$ cat src/rtl/shift_controller_pkg.sv
// Shared definitions for the shift controller: FSM state encoding and
// the 2-bit operation code understood by shift_reg_core.
package shift_controller_pkg;

   typedef enum logic [1:0] {
      IDLE   = 2'd0,
      SHIFT  = 2'd1,
      PARITY = 2'd2,
      DONE   = 2'd3
   } state_e;

   localparam logic [1:0] SH_HOLD = 2'd0;
   localparam logic [1:0] SH_SHR  = 2'd1;
   localparam logic [1:0] SH_SHL  = 2'd2;
   localparam logic [1:0] SH_LOAD = 2'd3;

endpackage

$ cat src/rtl/shift_controller_core.sv
// shift_reg_core: N-bit register with hold / shift-right / shift-left / load,
// fill bit enters at the vacated end.
module shift_reg_core
   import shift_controller_pkg::*;
#(
   parameter int N = 8
) (
   input  logic         clk,
   input  logic         reset,
   input  logic [1:0]   ctrl,
   input  logic [N-1:0] din,
   input  logic         fill,
   output logic [N-1:0] q
);

   // NOTE: sequential state uses non-blocking assignments so every flop
   // samples pre-edge values, independent of block evaluation order.
   always_ff @(posedge clk or negedge reset) begin
      if (!reset) begin
         q <= '0;
      end else begin
         case (ctrl)
            SH_SHR:  q <= {fill, q[N-1:1]};
            SH_SHL:  q <= {q[N-2:0], fill};
            SH_LOAD: q <= din;
            default: q <= q;
         endcase
      end
   end

endmodule

$ cat src/rtl/shift_controller.sv
// Parallel-to-serial controller: valid/ready word intake, DIV clocks per bit,
// MSB- or LSB-first. Define SHIFT_CTRL_PARITY_EN to append an even-parity bit.
module shift_controller
   import shift_controller_pkg::*;
#(
   parameter int N   = 8,
   parameter int DIV = 4
) (
   input  logic         clk,
   input  logic         reset,
   input  logic         tx_valid,
   output logic         tx_ready,
   input  logic [N-1:0] tx_data,
   input  logic         dir,
   output logic         sout,
   output logic         sout_en,
   output logic         busy,
   output logic         done
);

   localparam int CW = (DIV > 1) ? $clog2(DIV) : 1;
   localparam int BW = $clog2(N);
   localparam logic [CW-1:0] CYC_LAST = CW'(DIV - 1);
   localparam logic [BW-1:0] BIT_LAST = BW'(N - 1);

   state_e        state, state_nxt;
   logic [CW-1:0] cyc;
   logic [BW-1:0] bit_cnt;
   logic          dir_q;
   logic [1:0]    ctrl;
   logic [N-1:0]  s_q;
   logic          handshake;
   logic          bit_end;
`ifdef SHIFT_CTRL_PARITY_EN
   logic          par_q;
`endif

   assign tx_ready  = reset && (state == IDLE);
   assign handshake = tx_valid && tx_ready;
   assign bit_end   = (cyc == CYC_LAST);

   shift_reg_core #(.N(N)) u_core (
      .clk   (clk),
      .reset (reset),
      .ctrl  (ctrl),
      .din   (tx_data),
      .fill  (1'b0),
      .q     (s_q)
   );

   // NOTE: defaults first so no path through the case leaves an output
   // unassigned, which would otherwise infer a latch.
   always_comb begin
      state_nxt = state;
      ctrl      = SH_HOLD;
      case (state)
         IDLE: begin
            if (handshake) begin
               state_nxt = SHIFT;
               ctrl      = SH_LOAD;
            end
         end
         SHIFT: begin
            if (bit_end) begin
               ctrl = dir_q ? SH_SHR : SH_SHL;
               if (bit_cnt == BIT_LAST) begin
`ifdef SHIFT_CTRL_PARITY_EN
                  state_nxt = PARITY;
`else
                  state_nxt = DONE;
`endif
               end
            end
         end
`ifdef SHIFT_CTRL_PARITY_EN
         PARITY: begin
            if (bit_end) state_nxt = DONE;
         end
`endif
         DONE:    state_nxt = IDLE;
         default: state_nxt = IDLE;
      endcase
   end

   always_ff @(posedge clk or negedge reset) begin
      if (!reset) begin
         state   <= IDLE;
         cyc     <= '0;
         bit_cnt <= '0;
         dir_q   <= 1'b0;
`ifdef SHIFT_CTRL_PARITY_EN
         par_q   <= 1'b0;
`endif
      end else begin
         state <= state_nxt;
         if (state == SHIFT || state == PARITY) cyc <= bit_end ? '0 : cyc + CW'(1);
         else                                   cyc <= '0;
         if (state != SHIFT)                    bit_cnt <= '0;
         else if (bit_end)                      bit_cnt <= (bit_cnt == BIT_LAST) ? '0 : bit_cnt + BW'(1);
         if (handshake) begin
            dir_q <= dir;
`ifdef SHIFT_CTRL_PARITY_EN
            par_q <= ^tx_data;
`endif
         end
      end
   end

   always_comb begin
      sout    = 1'b0;
      sout_en = 1'b0;
      case (state)
         SHIFT: begin
            sout    = dir_q ? s_q[0] : s_q[N-1];
            sout_en = 1'b1;
         end
`ifdef SHIFT_CTRL_PARITY_EN
         PARITY: begin
            sout    = par_q;
            sout_en = 1'b1;
         end
`endif
         default: ;
      endcase
   end

   assign busy = (state != IDLE);
   assign done = (state == DONE);

endmodule

$ cat config.mk
export PLATFORM = ihp-sg13g2
export DESIGN_NAME = shift_controller
export DESIGN_NICKNAME = d
export VERILOG_FILES = /design/src/rtl/shift_controller_pkg.sv /design/src/rtl/shift_controller_core.sv /design/src/rtl/shift_controller.sv
export SDC_FILE = /design/constraint.sdc
export NUM_CORES = 1
export LEC_CHECK = 0
export ABC_AREA = 1
export BUFFER_PORTS_ARGS = -buffer_cell sg13g2_buf_2
export CORE_AREA = 35 35 98 101
export CTS_CLUSTER_DIAMETER = 80
export CTS_CLUSTER_SIZE = 7
export DETAILED_ROUTE_END_ITERATION = 8
export DIE_AREA = 0 0 133 136
export SLEW_MARGIN = 5
export SYNTH_ARGS = -nofsm -noshare
export SYNTH_HDL_FRONTEND = slang
export SYNTH_SLANG_ARGS = --single-unit
$ cat constraint.sdc
create_clock -name clk -period 1.1 [get_ports clk]
set_clock_uncertainty 0.15 [all_clocks]
set_input_delay 0.275 -clock clk [delete_from_list [all_inputs] [get_ports clk]]
set_output_delay 0.275 -clock clk [all_outputs]
set_load 0.05 [all_outputs]
# Word level (Yosys, flattened, before mapping)
# Index checks and enable logic that the tools add are counted.
dict set report word_totals {
  output_inout_bits 5
  word_cells 44
  regBits 16
  input_bits 12
}
dict set report classes {
  eq_ne 12
  reduce_logical 8
  mux 17
  add_sub_neg 2
}
# cell n
set op_table {}
lappend op_table {{8-bit one-hot mux with 3 select lines} 1}
lappend op_table {{2-bit 2-to-1 mux} 8}
lappend op_table {{2-bit == test (second input constant)} 5}
lappend op_table {{3-bit 2-to-1 mux} 3}
lappend op_table {{2-bit one-hot mux with 2 select lines} 2}
lappend op_table {{2-bit != test (second input constant)} 3}
lappend op_table {{2-bit by 1-bit == test with 1-bit output (second input constant)} 2}
lappend op_table {{2-bit nonzero test} 2}
lappend op_table {{3-bit by 1-bit adder with 3-bit output (second input constant)} 1}
lappend op_table {{3-bit == test (second input constant)} 1}
lappend op_table {{1-bit 2-to-1 mux} 3}
lappend op_table {{3-bit AND reduction} 1}
lappend op_table {{3-bit nonzero test} 1}
lappend op_table {{2-bit by 1-bit adder with 2-bit output (second input constant)} 1}
lappend op_table {{1-bit logical AND} 2}
lappend op_table {{2-bit logical NOT} 1}
lappend op_table {{2-bit by 1-bit != test with 1-bit output (second input constant)} 1}
lappend op_table {{1-bit logical OR} 1}

# Longest topological paths before layout
# Gate-level depths: netlist of the first run.
dict set report logic_depth {
  ltp_word 7
  depth_mapped 8
  depth_no_buf 8
}

# By module
# Synthesis of the first run repeated with hierarchy kept, for this count alone.
dict set report unflattened {
  cells_unflattened 121
  area_unflattened_um2 1707.3
}
# module cells_per_inst seq_area_each_um2 area_each_um2 instances
set by_module_without_submodules {}
lappend by_module_without_submodules {shift_reg_core 72 391.9 979.7 1}
lappend by_module_without_submodules {shift_controller 49 391.9 727.6 1}

# Least setup slack after synthesis of the first run
# No wires, ideal clock.
dict set report synth_timing {
  path_kind {register to output}
  start {reg state[0]}
  end {out sout}
  t_arrival_ns 1.089
  slack_ns -0.414
  n_path_buf 0
  path_stages_with_launch 5
  required_ns 0.675
  cell_sequence {dfrbpq_1 -> inv_1 -> nor2_1 -> o21ai_1 -> a21oi_1}
}
dict set report synth_via {
  elab_chain_len 2
}
# item line
set synth_rtl {}
lappend synth_rtl {{from (decl)} shift_controller.sv:26} ;# state_e state, state_nxt;
lappend synth_rtl {{from (signal assigned)} shift_controller.sv:95} ;# state <= state_nxt;
lappend synth_rtl {{2-bit by 1-bit == test with 1-bit output} shift_controller.sv:112} ;# case (state)
lappend synth_rtl {{1-bit 2-to-1 mux} shift_controller.sv:112}
lappend synth_rtl {{to (decl)} shift_controller.sv:15} ;# output logic sout,
# Every way passes these cells.

# Worst setup path after layout of the first run
dict set report layout_timing {
  start {reg state[1]}
  end {out sout}
}
# The elaborated chain is that of the path after synthesis.

==> results.ini, run 1 <==
[job]
max_cap_violations=0

[clock_network]
hold_buffers=0
cts_buffers=5
cts_tree=built
clock_path_buffers=2
cts-root-buf=buf_2
cts_sinks=16
cts_max_level=2
worstSkewPairLatency_ps=190
clk_pin_slew_ps=50

[cells_and_area]
diodes=0
finalInstanceArea_um2=2186
layout-drive-gt1-share=0.3608
num-nets-final=169
n_fill_cell=229
area_growth_pct=34.19

[worst_setup_path]
crit_chain=buf_2 > nor2_2 > o21ai_1 > a21oi_2 > buf_8
critPathMaxFanout=3
max_stage_delay_ps=200
endpoint_kind=primary output
crit_family=flip-flops
crit_buf_inv=2
critPathLaunchType=flip-flop
cp.required_ps=670
path_class=flip-flop to primary output
slowest_stage=dfrbpq_2
worstPathArrival_ps=770

[timing]
min_period_ps=1196
finalMaxSlewViolations=0
max_freq_mhz=835.8
worstMarginPinSlew_ps=157.2
finalCritPeriodShare=1.088
rsz0062_at_grt=true
setup_viol=13
hold-worst-slack_ps=100.3
setup_ws_ps=-96.41
hold_viol=0
maxSlewHeadroom=0.9373
fanout_violations=0

[floorplanning]
io_pins=17
fp.dieW_um=133
fp.dieH_um=136
core_area_um2=3803
initial_utilization=0.4284
die_area_um2=18090
num_rows=16
tapCellCount=0

[global_routing]
grt_pass1_wl_um=5349
grt_start_max_net_pins=9
antenna_found_initial=0
grt_use_total=0.02740
grt-ovfl-total=0
grt_pass1_vias=900

[logic_synthesis]
synth_top_area_frac=0.4811
syn_avg_cell_area_um2=14.81
ys_seq_area_frac=0.4811
ys_ff_latch=16
yosys.area.top_type=dfrbpq_1
synth.cell_area_um2=1629
synth.distinct_cells=17
synth_nets=122
ys_top_cells_by_area=dfrbpq_1 (48%), nand3_1 (13%), nor2b_1 (6.7%)
syn_inst=110
yosysWarnings=1

[route]
vias=862
antenna_left=0
drc_errors=0
dr.pass1.iters=4
drt_iter0_drc=40
wl_per_cell_um=22.14
wirelength_um=3498
viasPerCell=5.456

[run_status]
violations=negative setup slack
outcome=finished with violations

[power]
power_leakage_nw=113.2
powerDensity_nw_per_um2=1021
ir_drop_mv=12.04

[placement]
dp.final_hpwl_um=2738
dpl_cell_area_um2=1940
gp_congestion=0.4970
io_buffer_count=16

[worst_hold_path]
min_path_type=input pin to flip-flop

==> synthesized netlist by cell type (all sizes together) <==
cell and n:
a21oi 6, nor2 7, inv 14, nand4 7
nand3 23, nand2b 6, nor3 2, nand2 12
o21ai 3, buf 2, nor2b 12, dfrbpq 16
==> final cells by class <==
type	count	area [um^2]	share of cell area
clock buffers	8	67.13	0.03071
flip-flops and latches	16	787.5	0.3602
multi-input cells	78	763.9	0.3494
repair buffers	42	477.2	0.2183
inverters	14	90.72	0.04149
==> final timing paths <==
kind	start	endpoint	slack (ps)	cells past startpoint
worst max-delay path	state[1]	sout	-100	5
worst min-delay path	dir	dir_q	100	3
worst max register to register	state[0]	u_core.q[6]	-40	8
worst min register to register	cyc[0]	cyc[0]	140	1
max in group asynchronous	reset	cyc[1]	320	4
min in group asynchronous	reset	u_core.q[4]	250	2
==> worst register-to-register path, delay by kind of cell (launching register included) <==
| family | cells | stage delay [ps] |
|---|---|---|
| AND/OR/NAND/NOR | 5 | 400 |
| flip-flops | 1 | 220 |
| buffers and inverters | 3 | 240 |
==> state kept, by name, summed over array words and instances, names as in the netlist <==
name	flops
bit_cnt	3
dir_q	1
u_core.q	8
state	2
cyc	2
==> metrics by stage <==
step,utilization,power [W],worst slack [ps],std cells,setup TNS [ps]
6_report,0.5749,0.002233,-96.41,158,-506.9
5_1_grt,0.5749,0.002341,-162.2,158,-1413
4_1_cts,0.5592,0.002201,-115.2,156,-441.2
3_5_place_dp,0.5100,0.001872,-35.86,145,-44.84
3_3_place_gp,0.5100,0.001845,8.393,145,0
2_1_floorplan,-,0.001668,-77.01,110,-77.01
==> power breakdown <==
part	total, W	switching (W)	internal [W]
clock network	0.000267	0.000146	0.000121
registers	0.00117	0.000102	0.00107
logic	0.000797	0.000381	0.000416
total	0.00223	0.000628	0.00160
==> layout by cell type, fill, tap and decap left out <==
cell type,count
buf_8,8
inv_4,2
nand4_1,7
nand2b_2,6
nor2_2,5
nor2b_2,1
o21ai_1,3
dfrbpq_1,14
buf_1,17
buf_2,24
a21oi_1,5
nor2b_1,11
nor3_1,2
nand2_2,5
buf_4,1
dfrbpq_2,2
inv_2,2
nor2_1,2
inv_1,10
nand2_1,7
nand3_1,23
a21oi_2,1
==> what timing repair did <==
action | 4_1_cts | 5_1_grt
pin swaps | 4 | 3
setup buffers | 3 | 2
setup endpoints to repair | 7 | 14
gates resized for setup | 17 | 8
==> logic make-up (layout without fill, tap and decap cells) <==
family | count (synthesis) | after routing | synth area share
AOI/OAI and AO/OA | 9 | 9 | 0.05011
buffers and inverters | 16 | 64 | 0.06459
DFF | 16 | 16 | 0.4811
and+or+nand+nor | 69 | 69 | 0.4042
==> layer usage <==
metal / vias to the layer above / global-route usage / wire length (um)
Metal1: 474 / - / -
Metal2: 379 / 0.06389 / 1858
Metal3: 9 / 0.04651 / 1576
Metal4: 0 / 0.001268 / 64
Metal5: - / 0 / 0
No activity file was read; power rests on OpenSTA's default activity.
==> run 2, diff against run 1 <==
Settings changed: BUFFER_PORTS_ARGS -buffer_cell sg13g2_buf_2 to -buffer_cell sg13g2_buf_4.
==> results.ini, run 2 (synthesized netlist as in run 1, its figures left out) <==
[worst_setup_path]
endpoint_kind=primary output  ; unchanged
worstPathArrival_ps=800  ; was 770 ps
critPathLaunchType=flip-flop  ; unchanged
path_class=flip-flop to primary output  ; unchanged
cp.required_ps=670  ; about the same
worst_r2r_startpoint=state[1]  ; was state[0]
critPathMaxFanout=3  ; unchanged
worstSetupStartpoint=state[1]  ; unchanged

[route]
viasPerCell=5.669  ; was 5.456
wirelength_um=3542  ; was 3498 um
wl_per_cell_um=22.14  ; about the same
antenna_left=0  ; unchanged
vias=907  ; was 862
dr.pass1.iters=4  ; unchanged
drt_iter0_drc=27  ; was 40
drc_errors=0  ; unchanged

[worst_hold_path]
min_path_type=input pin to flip-flop  ; unchanged
hp-start=tx_data[0]  ; was dir

[global_routing]
grt_start_max_net_pins=9  ; unchanged
top_usage_layer=Metal2  ; unchanged
grt_use_total=0.02695  ; was 0.02740
antenna_found_initial=0  ; unchanged
use_metal2=0.06516  ; was 0.06389
grt-ovfl-total=0  ; unchanged
grt_pass1_wl_um=5335  ; was 5349 um
grt_pass1_vias=897  ; was 900
grt_use_metal3=0.04495  ; was 0.04651
use_metal4=0  ; was 0.001268

[timing]
maxSlewHeadroom=0.9402  ; was 0.9373
rsz0062_at_grt=true  ; unchanged
fanout_violations=0  ; unchanged
finalCritPeriodShare=1.112  ; was 1.088
setup_ws_ps=-123.4  ; was -96.41 ps
hold_viol=0  ; unchanged
finalMaxSlewViolations=0  ; unchanged
worstMarginPinSlew_ps=150.0  ; was 157.2 ps
setup_viol=14  ; was 13
max_freq_mhz=817.4  ; was 835.8 MHz
min_period_ps=1223  ; was 1196 ps

[clock_network]
worstSkewPairLatency_ps=190  ; about the same
clock_path_buffers=2  ; unchanged
cts_sinks=16  ; unchanged
clk_pin_slew_ps=60  ; was 50 ps
cts_max_level=2  ; unchanged
cts-root-buf=buf_2  ; unchanged
cts_tree=built  ; unchanged
cts_buffers=5  ; unchanged

[cells_and_area]
instances_no_fill=160  ; was 158
final_cell_mix=nand3_1 (23), buf_1 (19), dfrbpq_1 (14), buf_2 (13), buf_4 (12)  ; was buf_2 (24), nand3_1 (23), buf_1 (17), dfrbpq_1 (14), nor2b_1 (11)
fin_util=0.6093  ; was 0.5749
multi_input_area_um2=778.4  ; was 763.9 um^2
regMostFlops=u_core.q  ; unchanged
layout-drive-gt1-share=0.4000  ; was 0.3608
diodes=0  ; unchanged
ff_latch_area_um2=787.5  ; unchanged
largest_reg_flops=8  ; unchanged
largest_registers=u_core.q x8, bit_cnt x3  ; unchanged
layout_commonest_cell=nand3_1  ; was buf_2
num-nets-final=171  ; was 169
area_growth_pct=42.20  ; was 34.19%
n_fill_cell=214  ; was 229

[power]
power_leakage_nw=108.8  ; was 113.2 nW
powerDensity_nw_per_um2=961.1  ; was 1021 nW/um^2
power_w=0.002227  ; was 0.002233 W
ir_drop_mv=5.391  ; was 12.04 mV

[run_status]
violations=negative setup slack  ; unchanged
outcome=finished with violations  ; unchanged

[floorplanning]
fp.dieW_um=133  ; unchanged
num_rows=16  ; unchanged
tapCellCount=0  ; unchanged
initial_utilization=0.4284  ; unchanged
die_area_um2=18090  ; unchanged
io_pins=17  ; unchanged
core_area_um2=3803  ; unchanged
fp.dieH_um=136  ; unchanged

[placement]
place_inst=142  ; was 145
io_buffer_count=16  ; unchanged
dp.final_hpwl_um=2697  ; was 2738 um
gp_congestion=0.4986  ; was 0.4970

[job]
max_cap_violations=0  ; unchanged

[run 2: cell count changes in the layout (fill, tap and decap cells not counted), moves of 2 or more]
cell,before,now
buf_2,24,13
buf_4,1,12
inv_1,10,7
nand2_1,7,4
nand2_2,5,8
buf_1,17,19
[run 2: repair_timing]
item | 4_1_cts | 5_1_grt
setup endpoints to repair | 5 | 16
resized for setup | 11 | 22
pin swaps | 4 | 6
hold buffers | 0 | 0
gates cloned | 0 | 0
setup buffers | 4 | 7
[run 2: metal layers]
metal | wire length [um] | vias up | part of all wire
Metal1 | - | 479 | -
Metal2 | 1864 | 395 | 0.53
Metal3 | 1562 | 33 | 0.44
Metal4 | 115 | 0 | 0.032
Metal5 | 0 | - | 0
[run 2: report_power, final]
part	switching (W)	total, W	internal [W]
logic	0.000385	0.000801	0.000416
clock network	0.000140	0.000261	0.000120
registers	0.0000975	0.00117	0.00107
[run 2: critical path, cell delays in order, from the launching register on]
cell and delay (ps):
dfrbpq_2 200, buf_8 80, nor2_2 60, buf_2 90, inv_4 30, nor2_2 60, buf_8 90
[run 2: area by class of cell]
type | instances | area share
Inverter | 14 | 0.04777
Timing Repair Buffer | 44 | 0.2475
Clock buffer | 8 | 0.02897
Multi-Input combinational cell | 78 | 0.3359
Sequential cell | 16 | 0.3399
[run 2: metrics by stage]
step,setup WS [ps],instance area (um^2),hold slack (ps),setup TNS [ps]
3_3_place_gp,-7.415,1999,119.8,-7.415
3_5_place_dp,-10.95,1999,118.7,-20.23
2_1_floorplan,-77.01,1651,105.9,-77.01
4_1_cts,-110.2,2159,120.0,-801.1
5_1_grt,-165.6,2317,103.3,-1621
6_report,-123.4,2317,118.3,-800.7
[run 2: path summary, 6_finish.rpt]
path | slack [ps] | cells after the start | endpoint
max in group asynchronous | 250 | 4 | bit_cnt[1]
min in group asynchronous | 360 | 3 | cyc[0]
hold / removal | 120 | 3 | u_core.q[0]
hold reg to reg | 140 | 1 | cyc[0]
setup / recovery | -120 | 6 | tx_ready
setup reg to reg | -80 | 10 | u_core.q[5]
==> run 3, diff against run 2 <==
Settings changed: PLACE_DENSITY from default to 0.65, SYNTH_HIERARCHICAL from default to 1.
==> results.ini, run 3 <==
[worst_setup_path]
worstPathArrival_ps=910  ; was 800 ps
cp.required_ps=670  ; about the same
critPathMaxFanout=4  ; was 3
endpoint_kind=primary output  ; unchanged
path_class=flip-flop to primary output  ; unchanged
critPathLaunchType=flip-flop  ; unchanged

[placement]
dpl_cell_area_um2=2088  ; was 1999 um^2
dp.final_hpwl_um=2801  ; was 2697 um
gp_congestion=0.4736  ; was 0.4986
io_buffer_count=16  ; unchanged
place_inst=159  ; was 142

[floorplanning]
initial_utilization=0.4490  ; was 0.4284
io_pins=17  ; unchanged
fp.dieH_um=136  ; unchanged
die_area_um2=18090  ; unchanged
tapCellCount=0  ; unchanged
core_area_um2=3803  ; unchanged
num_rows=16  ; unchanged
fp.dieW_um=133  ; unchanged

[logic_synthesis]
ys_top_cells_by_area=dfrbpq_1 (46%), nand2_1 (15%), nand3_1 (12%)  ; was dfrbpq_1 (48%), nand3_1 (13%), nor2b_1 (6.7%)
synth_top_area_frac=0.4591  ; was 0.4811
synthFlopType=dfrbpq_1  ; unchanged
yosys.area.top_type=dfrbpq_1  ; unchanged
ys_ff_latch=16  ; unchanged
synth_common_cells=nand2_1 (35), nand3_1 (22), dfrbpq_1 (16)  ; was nand3_1 (23), dfrbpq_1 (16), inv_1 (12), nor2b_1 (12), nand2_1 (8)
syn_inst=121  ; was 110
ys_seq_area_frac=0.4591  ; was 0.4811
synth.cell_area_um2=1707  ; was 1629 um^2
synth.distinct_cells=20  ; was 17
yosysMostFrequentCell=nand2_1  ; was nand3_1
yosysWarnings=4  ; was 1
syn_avg_cell_area_um2=14.11  ; was 14.81 um^2

[global_routing]
grt-ovfl-total=0  ; unchanged
grt_use_total=0.02834  ; was 0.02695
antenna_found_initial=0  ; unchanged
grt_pass1_vias=967  ; was 897
grt_pass1_wl_um=5666  ; was 5335 um
grt_start_max_net_pins=9  ; unchanged

[timing]
worstMarginPinSlew_ps=197.0  ; was 150.0 ps
setup_tns_ps=-2171  ; was -800.7 ps
hold-worst-slack_ps=137.2  ; was 118.3 ps
min_period_ps=1331  ; was 1223 ps
setup_viol=13  ; was 14
maxSlewHeadroom=0.9214  ; was 0.9402
setup_ws_ps=-231.2  ; was -123.4 ps
max_freq_mhz=751.2  ; was 817.4 MHz
finalMaxSlewViolations=0  ; unchanged
finalCritPeriodShare=1.210  ; was 1.112
hold_viol=0  ; unchanged
rsz0062_at_grt=true  ; unchanged
fanout_violations=0  ; unchanged

[route]
drt_iter0_drc=68  ; was 27
antenna_left=0  ; unchanged
wl_metal2_um=1900  ; was 1864 um
wl_per_cell_um=20.53  ; was 22.14 um
metal4_wirelength_um=26  ; was 115 um
dr.pass1.iters=4  ; unchanged
wl_metal3_um=1624  ; was 1562 um
viasPerCell=5.225  ; was 5.669
wirelength_um=3551  ; was 3542 um
drc_errors=0  ; unchanged
vias=904  ; was 907

[power]
powerDensity_nw_per_um2=987.3  ; was 961.1 nW/um^2
ir_drop_mv=6.799  ; was 5.391 mV
power_leakage_nw=106.5  ; was 108.8 nW

[clock_network]
clock_path_buffers=2  ; unchanged
cts_sinks=16  ; unchanged
cts-root-buf=buf_2  ; unchanged
cts_tree=built  ; unchanged
cts_max_level=2  ; unchanged
worstSkewPairLatency_ps=180  ; was 190 ps
cts_buffers=5  ; unchanged
clk_pin_slew_ps=50  ; was 60 ps

[cells_and_area]
largest_registers=u_core/q x8, bit_cnt x3  ; was u_core.q x8, bit_cnt x3
area_growth_pct=35.39  ; was 42.20%
num-nets-final=187  ; was 171
layout_commonest_cell=nand2_1  ; was nand3_1
instances_no_fill=173  ; was 160
largest_reg_flops=8  ; unchanged
regMostFlops=u_core/q  ; was u_core.q
fin_util=0.6078  ; was 0.6093
final_cell_mix=nand2_1 (27), nand3_1 (22), buf_1 (20), dfrbpq_1 (15)  ; was nand3_1 (23), buf_1 (19), dfrbpq_1 (14), buf_2 (13), buf_4 (12)
diodes=0  ; unchanged
finalInstanceArea_um2=2312  ; was 2317 um^2
layout-drive-gt1-share=0.3526  ; was 0.4000

[job]
max_cap_violations=0  ; unchanged

[run_status]
outcome=finished with violations  ; unchanged
violations=negative setup slack  ; unchanged

[worst_hold_path]
min_path_type=input pin to flip-flop  ; unchanged

[run 3: changes by cell type after synthesis, moves of 2 or more]
cell / change
nor3_1: +2
buf_8: +2
nand2_1: +27
nand2_2: -2
inv_1: -3
nor2_1: +4
a21oi_1: -4
nand4_1: -6
nand2b_2: -6
nor2b_1: -7
[run 3: what timing repair did]
| item | 4_1_cts | 5_1_grt |
|---|---|---|
| cloned | 0 | 0 |
| setup buffers | 10 | 6 |
| hold buffers | 0 | 0 |
| setup endpoints to repair | 13 | 15 |
| pin swaps | 11 | 2 |
| gates resized for setup | 12 | 14 |
[run 3: critical path, stage by stage, from the launching register on]
cell	delay, ps
dfrbpq_2	190
nor2b_2	150
nand2_2	70
buf_1	70
o21ai_1	90
buf_4	150
[run 3: layer usage]
layer	vias up	global-route usage	share of wire
Metal5	-	0	0
Metal4	0	0	0.0073
Metal3	6	0.04905	0.46
Metal2	393	0.06618	0.54
Metal1	505	-	-
[run 3: logic make-up (layout without fill, tap and decap cells)]
kind of cell | Yosys count | after routing | share of synthesized area
simple gates | 82 | 82 | 0.4006
flops | 16 | 16 | 0.4591
buf+inv | 15 | 66 | 0.09777
compound gates | 7 | 7 | 0.03824
other cells | 1 | 2 | 0.004251
[run 3: worst paths after layout]
check	depth (start not counted)	slack (ps)	endpoint	from
worst max-delay path	5	-230	sout	state[0]
min in group asynchronous	2	330	state[1]	reset
worst max register to register	8	-200	u_core/q[0]	state[0]
worst min register to register	2	160	bit_cnt[2]	bit_cnt[2]
worst min-delay path	3	140	dir_q	dir
max in group asynchronous	3	210	bit_cnt[2]	reset
[run 3: through the flow]
stage / total power (W) / setup slack [ps]
finish: 0.002282 / -231.2
global route: 0.002423 / -304.7
CTS: 0.002238 / -229.5
detailed placement: 0.001981 / -182.9
global placement: 0.001958 / -157.4
floorplan: 0.001717 / -331.9
[run 3: power by group]
part / total [W] / switching (W) / internal (W)
logic: 0.000890 / 0.000469 / 0.000421
clock network: 0.000213 / 0.000123 / 0.0000898
registers: 0.00118 / 0.000104 / 0.00108
[run 3: area by class of cell]
| type | count | area [um^2] |
|---|---|---|
| inverter | 12 | 81.65 |
| clock buffer | 5 | 45.36 |
| tie | 2 | 14.52 |
| fill | 220 | 1491 |
| timing repair buffer | 49 | 571.5 |
| sequential | 16 | 785.6 |
| multi-input combinational | 89 | 812.9 |
